==> src/rtl/riscv_pkg.sv <==
// Shared RISC-V front-end types: opcodes, branch prediction record,
// register constants and the PHT initialisation state encoding.
package riscv_pkg;

  localparam int XLEN = 32;

  localparam logic [4:0] RA_REG = 5'd1;
  localparam logic [4:0] T0_REG = 5'd5;

  typedef enum logic [6:0] {
    OP_BRANCH = 7'b1100011,
    OP_JALR   = 7'b1100111,
    OP_JAL    = 7'b1101111
  } opcode_e;

  typedef enum logic {
    PHT_INIT = 1'b0,
    PHT_RUN  = 1'b1
  } pht_init_state_e;

  typedef struct packed {
    logic            predict_taken;
    logic [XLEN-1:0] predict_target;
  } branch_pred_t;

endpackage

==> src/rtl/gshare_predictor_if.sv <==
// Fetch-side prediction and execute-side training signals of the gshare predictor.
interface gshare_predictor_if #(
  parameter int GHR_BITS = 10
);
  import riscv_pkg::*;

  logic                predict_en;
  logic [XLEN-1:0]     pc;
  logic [31:0]         instruction;
  logic                ras_valid;
  logic [XLEN-1:0]     ras_target;
  logic                btb_hit;
  logic [XLEN-1:0]     btb_target;
  branch_pred_t        prediction_out;
  logic [GHR_BITS-1:0] pred_ghr;
  logic                ready;
  logic                update_en;
  logic [XLEN-1:0]     update_pc;
  logic [GHR_BITS-1:0] update_ghr;
  logic                is_branch;
  logic                actual_taken;
  logic                mispredict;

  modport master (
    output predict_en, pc, instruction, ras_valid, ras_target, btb_hit, btb_target,
    output update_en, update_pc, update_ghr, is_branch, actual_taken, mispredict,
    input  prediction_out, pred_ghr, ready
  );

  modport slave (
    input  predict_en, pc, instruction, ras_valid, ras_target, btb_hit, btb_target,
    input  update_en, update_pc, update_ghr, is_branch, actual_taken, mispredict,
    output prediction_out, pred_ghr, ready
  );

endinterface

==> src/rtl/pht_ram.sv <==
// Pattern history table storage: asynchronous read, synchronous write, no reset.
module pht_ram #(
  parameter int ENTRIES  = 1024,
  parameter int CTR_BITS = 2,
  parameter int IDX_W    = $clog2(ENTRIES)
) (
  input  logic                clk,
  input  logic                i_we,
  input  logic [IDX_W-1:0]    i_waddr,
  input  logic [CTR_BITS-1:0] i_wdata,
  input  logic [IDX_W-1:0]    i_raddr,
  output logic [CTR_BITS-1:0] o_rdata
);

  logic [CTR_BITS-1:0] r_mem [ENTRIES];

  // Counter write port
  always_ff @(posedge clk) begin
    if (i_we) begin
      r_mem[i_waddr] <= i_wdata;
    end
  end

  assign o_rdata = r_mem[i_raddr];

endmodule

==> src/rtl/gshare_predictor.sv <==
// Gshare direction predictor with speculative global history, mispredict repair,
// a post-reset PHT sweep and RAS > JAL/JALR > BTB+PHT next-PC priority.
module gshare_predictor
  import riscv_pkg::*;
#(
  parameter int PHT_ENTRIES = 1024,
  parameter int GHR_BITS    = 10,
  parameter int CTR_BITS    = 2
) (
  input logic              clk,
  input logic              reset_n,
  gshare_predictor_if.slave bp
);

  localparam int                  IDX_W    = $clog2(PHT_ENTRIES);
  localparam logic [CTR_BITS-1:0] CTR_MAX  = {CTR_BITS{1'b1}};
  localparam logic [CTR_BITS-1:0] CTR_INIT = CTR_MAX >> 1;
  localparam logic [IDX_W-1:0]    IDX_LAST = IDX_W'(PHT_ENTRIES - 1);

  pht_init_state_e     r_state, w_state_next;
  logic [IDX_W-1:0]    r_init_idx;
  logic [GHR_BITS-1:0] r_spec_ghr, w_ghr_next;
  logic [IDX_W-1:0]    w_pred_idx, w_upd_idx, w_waddr;
  logic [CTR_BITS-1:0] w_pred_ctr, w_upd_ctr, w_upd_ctr_next, w_wdata;
  logic                w_we;
  logic [6:0]          w_opcode;
  logic                w_is_jal, w_is_jalr, w_is_branch, w_is_ret;
  branch_pred_t        w_pred;
  logic                w_unused;

  assign w_opcode    = bp.instruction[6:0];
  assign w_is_jal    = (w_opcode == OP_JAL);
  assign w_is_jalr   = (w_opcode == OP_JALR);
  assign w_is_branch = (w_opcode == OP_BRANCH);
  assign w_is_ret    = w_is_jalr && (bp.instruction[11:7] == 5'd0) &&
                       ((bp.instruction[19:15] == RA_REG) || (bp.instruction[19:15] == T0_REG));

  assign w_pred_idx = bp.pc[IDX_W+1:2] ^ IDX_W'(r_spec_ghr);
  assign w_upd_idx  = bp.update_pc[IDX_W+1:2] ^ IDX_W'(bp.update_ghr);

  assign w_unused = ^{bp.instruction[31:20], bp.instruction[14:12],
                      bp.update_pc[XLEN-1:IDX_W+2], bp.update_pc[1:0]};

  // Two replicas with a shared write port give the fetch and training reads their own port
  pht_ram #(.ENTRIES(PHT_ENTRIES), .CTR_BITS(CTR_BITS)) u_pht_pred (
    .clk(clk), .i_we(w_we), .i_waddr(w_waddr), .i_wdata(w_wdata),
    .i_raddr(w_pred_idx), .o_rdata(w_pred_ctr)
  );

  pht_ram #(.ENTRIES(PHT_ENTRIES), .CTR_BITS(CTR_BITS)) u_pht_upd (
    .clk(clk), .i_we(w_we), .i_waddr(w_waddr), .i_wdata(w_wdata),
    .i_raddr(w_upd_idx), .o_rdata(w_upd_ctr)
  );

  // Saturating counter training
  always_comb begin
    w_upd_ctr_next = w_upd_ctr;
    if (bp.actual_taken) begin
      if (w_upd_ctr != CTR_MAX) w_upd_ctr_next = w_upd_ctr + CTR_BITS'(1);
      else                      w_upd_ctr_next = w_upd_ctr;
    end else begin
      if (w_upd_ctr != {CTR_BITS{1'b0}}) w_upd_ctr_next = w_upd_ctr - CTR_BITS'(1);
      else                               w_upd_ctr_next = w_upd_ctr;
    end
  end

  // Write-port mux: the init sweep owns the port until RUN
  always_comb begin
    w_we    = 1'b0;
    w_waddr = r_init_idx;
    w_wdata = CTR_INIT;
    if (r_state == PHT_INIT) begin
      w_we    = 1'b1;
      w_waddr = r_init_idx;
      w_wdata = CTR_INIT;
    end else begin
      w_we    = bp.update_en && bp.is_branch;
      w_waddr = w_upd_idx;
      w_wdata = w_upd_ctr_next;
    end
  end

  // Init-sweep FSM next state
  always_comb begin
    w_state_next = r_state;
    case (r_state)
      PHT_INIT: begin
        if (r_init_idx == IDX_LAST) w_state_next = PHT_RUN;
        else                        w_state_next = PHT_INIT;
      end
      PHT_RUN: w_state_next = PHT_RUN;
      default: w_state_next = PHT_INIT;
    endcase
  end

  // FSM state and sweep index registers
  always_ff @(posedge clk or negedge reset_n) begin
    if (!reset_n) begin
      r_state    <= PHT_INIT;
      r_init_idx <= {IDX_W{1'b0}};
    end else begin
      r_state <= w_state_next;
      if (r_state == PHT_INIT) r_init_idx <= r_init_idx + IDX_W'(1);
      else                     r_init_idx <= r_init_idx;
    end
  end

  // Next-PC selection
  always_comb begin
    w_pred = '{predict_taken: 1'b0, predict_target: bp.pc + XLEN'(4)};
    if (bp.predict_en && (r_state == PHT_RUN)) begin
      if (w_is_ret && bp.ras_valid) begin
        w_pred = '{predict_taken: 1'b1, predict_target: bp.ras_target};
      end else if ((w_is_jal || w_is_jalr) && bp.btb_hit) begin
        w_pred = '{predict_taken: 1'b1, predict_target: bp.btb_target};
      end else if (w_is_branch && bp.btb_hit && w_pred_ctr[CTR_BITS-1]) begin
        w_pred = '{predict_taken: 1'b1, predict_target: bp.btb_target};
      end else begin
        w_pred = '{predict_taken: 1'b0, predict_target: bp.pc + XLEN'(4)};
      end
    end else begin
      w_pred = '{predict_taken: 1'b0, predict_target: bp.pc + XLEN'(4)};
    end
  end

  // Speculative history: repair beats the fetch-side shift
  always_comb begin
    w_ghr_next = r_spec_ghr;
    if (r_state != PHT_RUN) begin
      w_ghr_next = {GHR_BITS{1'b0}};
    end else if (bp.update_en && bp.mispredict) begin
      if (bp.is_branch) w_ghr_next = GHR_BITS'({bp.update_ghr, bp.actual_taken});
      else              w_ghr_next = bp.update_ghr;
    end else if (bp.predict_en && w_is_branch) begin
      w_ghr_next = GHR_BITS'({r_spec_ghr, w_pred.predict_taken});
    end else begin
      w_ghr_next = r_spec_ghr;
    end
  end

  // Speculative history register
  always_ff @(posedge clk or negedge reset_n) begin
    if (!reset_n) r_spec_ghr <= {GHR_BITS{1'b0}};
    else          r_spec_ghr <= w_ghr_next;
  end

  assign bp.prediction_out = w_pred;
  assign bp.pred_ghr       = r_spec_ghr;
  assign bp.ready          = (r_state == PHT_RUN);

endmodule

==> src/flat_wrapper.sv <==
// flat-port wrapper written by rule: the top's interface ports become plain ports
module gshare_predictor_flat import riscv_pkg::*;
#(
  parameter int PHT_ENTRIES = 1024,
  parameter int GHR_BITS    = 10,
  parameter int CTR_BITS    = 2
)
  (clk, reset_n, bp_predict_en, bp_pc, bp_instruction, bp_ras_valid, bp_ras_target, bp_btb_hit, bp_btb_target, bp_update_en, bp_update_pc, bp_update_ghr, bp_is_branch, bp_actual_taken, bp_mispredict, bp_prediction_out, bp_pred_ghr, bp_ready);
  gshare_predictor_if #(.GHR_BITS(GHR_BITS)) bp_i ();
  input logic clk;
  input logic reset_n;
  input wire logic [$bits(bp_i.predict_en)-1:0] bp_predict_en;
  input wire logic [$bits(bp_i.pc)-1:0] bp_pc;
  input wire logic [$bits(bp_i.instruction)-1:0] bp_instruction;
  input wire logic [$bits(bp_i.ras_valid)-1:0] bp_ras_valid;
  input wire logic [$bits(bp_i.ras_target)-1:0] bp_ras_target;
  input wire logic [$bits(bp_i.btb_hit)-1:0] bp_btb_hit;
  input wire logic [$bits(bp_i.btb_target)-1:0] bp_btb_target;
  input wire logic [$bits(bp_i.update_en)-1:0] bp_update_en;
  input wire logic [$bits(bp_i.update_pc)-1:0] bp_update_pc;
  input wire logic [$bits(bp_i.update_ghr)-1:0] bp_update_ghr;
  input wire logic [$bits(bp_i.is_branch)-1:0] bp_is_branch;
  input wire logic [$bits(bp_i.actual_taken)-1:0] bp_actual_taken;
  input wire logic [$bits(bp_i.mispredict)-1:0] bp_mispredict;
  output wire logic [$bits(bp_i.prediction_out)-1:0] bp_prediction_out;
  output wire logic [$bits(bp_i.pred_ghr)-1:0] bp_pred_ghr;
  output wire logic [$bits(bp_i.ready)-1:0] bp_ready;
  assign bp_i.predict_en = bp_predict_en;
  assign bp_i.pc = bp_pc;
  assign bp_i.instruction = bp_instruction;
  assign bp_i.ras_valid = bp_ras_valid;
  assign bp_i.ras_target = bp_ras_target;
  assign bp_i.btb_hit = bp_btb_hit;
  assign bp_i.btb_target = bp_btb_target;
  assign bp_i.update_en = bp_update_en;
  assign bp_i.update_pc = bp_update_pc;
  assign bp_i.update_ghr = bp_update_ghr;
  assign bp_i.is_branch = bp_is_branch;
  assign bp_i.actual_taken = bp_actual_taken;
  assign bp_i.mispredict = bp_mispredict;
  assign bp_prediction_out = bp_i.prediction_out;
  assign bp_pred_ghr = bp_i.pred_ghr;
  assign bp_ready = bp_i.ready;
  gshare_predictor #(.PHT_ENTRIES(PHT_ENTRIES), .GHR_BITS(GHR_BITS), .CTR_BITS(CTR_BITS)) u_core (.clk(clk), .reset_n(reset_n), .bp(bp_i));
endmodule
==> config.mk <==
export PLATFORM = ihp-sg13g2
export DESIGN_NAME = gshare_predictor_flat
export DESIGN_NICKNAME = d
export VERILOG_FILES = /design/src/rtl/riscv_pkg.sv /design/src/rtl/gshare_predictor_if.sv /design/src/rtl/pht_ram.sv /design/src/rtl/gshare_predictor.sv /design/src/flat_wrapper.sv
export SDC_FILE = /design/constraint.sdc
export NUM_CORES = 2
export LEC_CHECK = 0
export ABC_AREA = 0
export BUFFER_PORTS_ARGS = -buffer_cell sg13g2_buf_2
export CAP_MARGIN = 10
export CORE_MARGIN = 22
export CORE_UTILIZATION = 24
export DETAILED_ROUTE_END_ITERATION = 6
export GPL_TIMING_DRIVEN = 0
export HOLD_SLACK_MARGIN = 0.02
export PLACE_DENSITY_LB_ADDON = 0.05
export SETUP_SLACK_MARGIN = 0.3
export SKIP_LAST_GASP = 1
export SYNTH_ARGS = -nofsm -noshare
export SYNTH_HDL_FRONTEND = slang
export SYNTH_SLANG_ARGS = --single-unit
==> constraint.sdc <==
create_clock -name clk -period 4.9 [get_ports clk]
set_input_delay 1.225 -clock clk [delete_from_list [all_inputs] [get_ports clk]]
set_output_delay 1.225 -clock clk [all_outputs]
set_load 0.02 [all_outputs]
======== Word-level counts from Yosys, hierarchy flattened ========
Memories as Yosys holds them, arrays and structs flattened.
Index checks and enable logic that the tools add are counted.
storage, ports and cells
  flip-flop bits (word level) ............. 21
  RAM bits ................................ 4,096
  input port bits ......................... 179
  output and inout port bits .............. 44
  word-level logic and storage cells ...... 52
  memories ................................ 2
memory list
  memory                   depth  width  read ports  clocked after memory_dff  wr ports  line           text
  u_core.u_pht_pred.r_mem  1,024  2      1           0                         1         pht_ram.sv:15  logic [CTR_BITS-1:0] r_mem [ENTRIES];
  u_core.u_pht_upd.r_mem   1,024  2      1           0                         1         pht_ram.sv:15
cells by class
  add/sub/neg operators ................... 4
  equality and inequality tests ........... 8
  muxes and demuxes ....................... 18
  bitwise operators ....................... 3
  reductions and logical operators ........ 14
operators by type and width
  operator                                                               number
  33-bit two-way mux                                                     4
  10-bit two-way mux                                                     5
  32-bit by 3-bit adder with 32-bit output, second input constant        1
  7-bit equality test, second input constant                             3
  10-bit bitwise XOR                                                     2
  10-bit by 1-bit adder with 10-bit output, second input constant        1
  10-bit equality test, second input constant                            1
  1-bit logical AND                                                      10
  2-bit two-way mux                                                      4
  5-bit by 1-bit equality test with 1-bit output, second input constant  1
  5-bit by 3-bit equality test with 1-bit output, second input constant  1
  5-bit zero test                                                        1
  1-bit two-way mux                                                      4
  3-bit != test, second input constant                                   1
  2-bit by 1-bit adder with 2-bit output, second input constant          1
  1-bit logical OR                                                       2
  2-bit != test, second input constant                                   1
  1-bit case mux with 2 select lines                                     1
  2-bit nonzero test                                                     1
  2-bit by 1-bit subtractor with 2-bit output, second input constant     1
  1-bit inverter                                                         1

======== Logic depth before layout (Yosys ltp) ========
  depth after elaboration ................. 10
  mapped depth ............................ 22
  depth with buffers taken out ............ 12

======== Hierarchy ========
From an unflattened synthesis, not the netlist that was laid out.
second synthesis, totals
  cell total of the unflattened synthesis .. 14,631
  area, all modules ....................... 372,688.9 µm²
modules (own cells, without submodules)
  module            times used  cells each  area an instance (µm²)  sequential area each (µm²)
  pht_ram           2           7,159       183,923.2               100,329.1
  gshare_predictor  1           313         4,842.6                 1,028.8

======== Worst setup path before layout ========
No wires, ideal clock.
  path kind ............................... input to output
  from .................................... input bp_pc[4]
  to ...................................... output bp_prediction_out[30]
  arrival ................................. 3,255 ps
  data required time ...................... 3,675 ps
  path slack .............................. 420 ps
  cell stages on the path ................. 17
  path buffers ............................ 6
  cells stage by stage .................... buf_8 > xnor2_1 > buf_8 > buf_8 > buf_4 > mux4_1 > mux4_1 > a22oi_1 > nand4_1 > nand2_1 > nand4_1 > a21o_1 > buf_8 > nand2b_1 > buf_4 > inv_1 > o21ai_1
on the way
  longest elaborated chain between the ends .. 7
  elaborated cells between the ends (all ways) .. 8
  classes of those cells .................. add/sub (1); mux (4); bitwise (1); reduce/logical (1); memory (1)
ends and longest elaborated chain
  item                    line                     text
  start, declared         flat_wrapper.sv:13       input wire logic [$bits(bp_i.pc)-1:0] bp_pc;
  10-bit bitwise XOR      gshare_predictor.sv:38   assign w_pred_idx = bp.pc[IDX_W+1:2] ^ IDX_W'(r_spec_ghr);
  memory 1024 x 2 bit     --
  1-bit logical AND       gshare_predictor.sv:116  end else if (w_is_branch && bp.btb_hit && w_pred_ctr[CTR_BITS-1]) begin
  33-bit two-way mux      gshare_predictor.sv:116
  33-bit two-way mux      gshare_predictor.sv:114  end else if ((w_is_jal || w_is_jalr) && bp.btb_hit) begin
  33-bit two-way mux      gshare_predictor.sv:112  if (w_is_ret && bp.ras_valid) begin
  33-bit two-way mux (*)  gshare_predictor.sv:111  if (bp.predict_en && (r_state == PHT_RUN)) begin
  end, declared           flat_wrapper.sv:25       output wire logic [$bits(bp_i.prediction_out)-1:0] bp_prediction_out;
Every way passes the cells marked *; elsewhere a longest branch is shown, timed or not.

======== Worst setup path after layout ========
  from .................................... input bp_pc[6]
  to ...................................... output bp_prediction_out[13]
Same word-level chain as after synthesis.

==> impl_metrics.env <==
export IMPL_syn_avg_cell_area_um2=17.2
export IMPL_fmax_mhz=156
export IMPL_die_h_um=1040
export IMPL_stdcell_area_um2=298000
export IMPL_grt_max_degree=17
export IMPL_cpPeakStageDelay_ps=420
export IMPL_place_area_um2=267000
export IMPL_via_per_inst=7.56
export IMPL_hold_viol_final=0
export IMPL_drive_above_1_share_pct=13.6
export IMPL_synth_seq_cells=2069
export IMPL_ys_flop_type="dfrbpq_1"
export IMPL_htree_levels=6
export IMPL_net_switching_power_mw=13.2
export IMPL_fin_ws_ps=-1490
export IMPL_num_vias=138000
export IMPL_dieWidth_um=1040
export IMPL_slowest_stage="a22oi_1"
export IMPL_synth_most_common_cell="nor2_1"
export IMPL_yosysWarnings=1
export IMPL_synth_cell_types=39
export IMPL_maxSlewHeadroom_pct=49.2
export IMPL_ys_seq_area_share_pct=42.4
export IMPL_post_route_period_util_pct=130
export IMPL_synth_top_cells_by_count="nor2_1 (2242), dfrbpq_1 (2069), nand2_1 (1193)"
export IMPL_nets=18300
export IMPL_powerDensity_nw_per_um2=168
export IMPL_crit_required_ps=3670
export IMPL_slew_viol_final=0
export IMPL_port_buffers=159
export IMPL_start_util_pct=24.1
export IMPL_vdd_ir_drop_max_mv=9.17
export IMPL_synth_area_leader_cell="dfrbpq_1"
export IMPL_yosys_area_top_type_share_pct=42.4
export IMPL_cts_num_sinks=2069
export IMPL_finalSetupViolCount=2080
export IMPL_overflow=0
export IMPL_cp_common_cell="buf_8"
export IMPL_fin_setup_tns_ps=-1010380
export IMPL_violations="fanout limit, setup timing"
export IMPL_instances_no_fill=18300
export IMPL_die_area_um2=1090000
export IMPL_clkPwrFrac_pct=35.6
export IMPL_drt_iter0_drc=18100
export IMPL_power_leakage_nw=45100
export IMPL_drt_pass1_iter_count=5
export IMPL_io_pins=223
export IMPL_outcome="complete, but fails checks"
export IMPL_p_seq_share_pct=43.2
export IMPL_grt_pass1_vias=125000
export IMPL_cp_arrival_ps=5160
export IMPL_core_rowCount=263
export IMPL_coreArea_um2=992000
export IMPL_ctsHoldBuffers=0
export IMPL_p_comb_share_pct=21.2
export IMPL_clock_latency_ps=580
export IMPL_num_tap_cells=0
export IMPL_path_class="in -> out"
export IMPL_cts_buffers=328
export IMPL_grt_usage_pct=17.9
export IMPL_period_needed_ps=6390
export IMPL_worstSetupEndpointType="primary output"
export IMPL_clockBufferDepth=4
export IMPL_synthTopCellsByArea="dfrbpq_1 (42%), mux4_1 (12%), nor2_1 (6.8%)"
export IMPL_synthCells=13900
export IMPL_sw_frac_of_total_pct=26.4
export IMPL_routed_wirelength_um=1580000
export IMPL_wl_per_cell_um=85.9
export IMPL_synth_area_um2=239000
export IMPL_antenna_found_initial=203
export IMPL_dp_cells=17500
export IMPL_place_hpwl_um=1280000
export IMPL_worst_pin_slew_ps=1270
export IMPL_cts_tree="built"
export IMPL_worst_path_max_fanout=8
export IMPL_crit_path_start_kind="primary input"
export IMPL_drcViolationCount=0
export IMPL_fin_skew_ps=39.6
export IMPL_drv_fanout=38
export IMPL_cts_root_buffer="buf_16"
export IMPL_syn_to_final_growth_pct=24.5
export IMPL_nFillCells=66500
export IMPL_clk_pin_slew_ps=30
export IMPL_cap_violations=0
export IMPL_ant_nets=0
export IMPL_rsz0062_at_grt="true"
export IMPL_hold_class="reg -> reg"
export IMPL_p_int_mw=36.8
export IMPL_gp_congestion=0.523
export IMPL_grt_pass1_wl_um=1870000
export IMPL_worstPathCellList="buf_4 > xnor2_1 > buf_8 > buf_4 > buf_8 > buf_4 > nand2_2 > buf_8 > a21o_2 > a22oi_1 > a221oi_1 > a21o_2 > nand3_1 > buf_4 > buf_1 > a21o_1 > buf_8 > nand2b_1 > buf_8 > buf_16 > buf_16 > a221oi_1 > buf_2"
[sequential cells by signal (all words and copies together), names as in the netlist]
register / cells
u_core.bp.ready: 1
u_core.u_pht_pred.r_mem: 2
u_core.u_pht_upd.r_mem: 2046
u_core.bp.pred_ghr: 10
u_core.r_init_idx: 10
[stage by stage]
stage                     worst slack [ps]  util [%]  total power [mW]  hold slack [ps]
after global routing                 -1520      30.0              50.7              320
after floorplan                        420         -              26.4              271
final                                -1490      30.0              50.1              306
after CTS                            -1520      29.5              49.2              301
after global placement               -2550      25.7              30.2              287
after detailed placement             -4890      27.0              31.4              292
[worst paths after layout]
kind,start,to,slack [ps],cells after the start
min in group asynchronous,reset_n,u_core.bp.pred_ghr[0]$_DFFE_PN0P_,1290,2
worst max register to register,u_core.bp.ready$_DFF_PN0_,u_core.u_pht_upd.r_mem[407][0]$_DFFE_PP_,110,16
worst min-delay path,u_core.r_init_idx[8]$_DFFE_PN0N_,u_core.r_init_idx[8]$_DFFE_PN0N_,310,1
max in group asynchronous,reset_n,u_core.r_init_idx[7]$_DFFE_PN0N_,2990,4
worst min register to register,u_core.r_init_idx[8]$_DFFE_PN0N_,u_core.r_init_idx[8]$_DFFE_PN0N_,310,1
worst max-delay path,bp_pc[6],bp_prediction_out[13],-1490,23
[per-layer routing]
metal   track usage (%)  vias to the layer above  routed length, um  share of wire, %
Metal5             1.43                        -              41800               2.7
Metal4             4.26                     1220             160000                10
Metal3             30.6                     9301             734000                47
Metal2             36.0                    68800             640000                41
Metal1                -                    59200                  -                 -
[worst max-delay path, delay by kind of cell]
| family | cells | cell delay, ps |
|---|---|---|
| buffers and inverters | 13 | 1750 |
| AOI/OAI and AO/OA | 6 | 1650 |
| xor gates and xnor gates | 1 | 250 |
| and+or+nand+nor | 3 | 240 |
[timing repair]
| item | CTS | global route |
|---|---|---|
| pin swaps | 117 | 89 |
| gates resized for setup | 987 | 336 |
| setup buffers | 140 | 146 |
| endpoints found under the setup margin | 2082 | 2081 |
[layout make-up]
type / instances / area [um2] / share of cell area [%]
Antenna cell: 174 / 947 / 0.318
Buffer: 1463 / 25700 / 8.62
Clock buffer: 374 / 16900 / 5.69
Inverter: 1068 / 5820 / 1.95
Multi-Input combinational cell: 9312 / 109000 / 36.7
Sequential cell: 2069 / 101000 / 34.0
Tie cell: 2048 / 14900 / 4.99
Timing Repair Buffer: 1821 / 23000 / 7.74
[power groups by stage]
stage	clock, mW	sequential (mW)	combinational [mW]
5_1_grt	18.2	21.6	10.8
3_5_place_dp	0	21.8	9.53
3_3_place_gp	0	21.8	8.34
4_1_cts	17.6	21.7	9.99
2_1_floorplan	0	21.8	4.57
6_report	17.8	21.7	10.6
[cell usage in the layout, fill, tap and decap left out, drive strengths merged, types with 14 or more instances in the layout]
master / synthesis / final
a21o: 15 / 15
a21oi: 1122 / 1122
a221oi: 1081 / 1081
a22oi: 234 / 234
and2: 26 / 26
antennanp: 0 / 174
buf: 1463 / 3658
dfrbpq: 2069 / 2069
inv: 1068 / 1068
mux2: 78 / 78
mux4: 784 / 784
nand2: 1195 / 1195
nand2b: 18 / 18
nand3: 1112 / 1112
nand4: 54 / 54
nor2: 2251 / 2251
nor2b: 22 / 22
nor3: 60 / 60
nor4: 31 / 31
o21ai: 1114 / 1114
or2: 14 / 14
tiehi: 1 / 2048
xnor2: 36 / 36
xor2: 38 / 38
[cell families after synthesis]
logic type	share of synthesized area [%]
AOI/OAI and AO/OA	16.2
xor gates and xnor gates	0.449
buffers and inverters	12.1
DFF	42.4
muxes	13.1
other	0.00304
and+or+nand+nor	15.8
(Power assumes the default switching activity.)
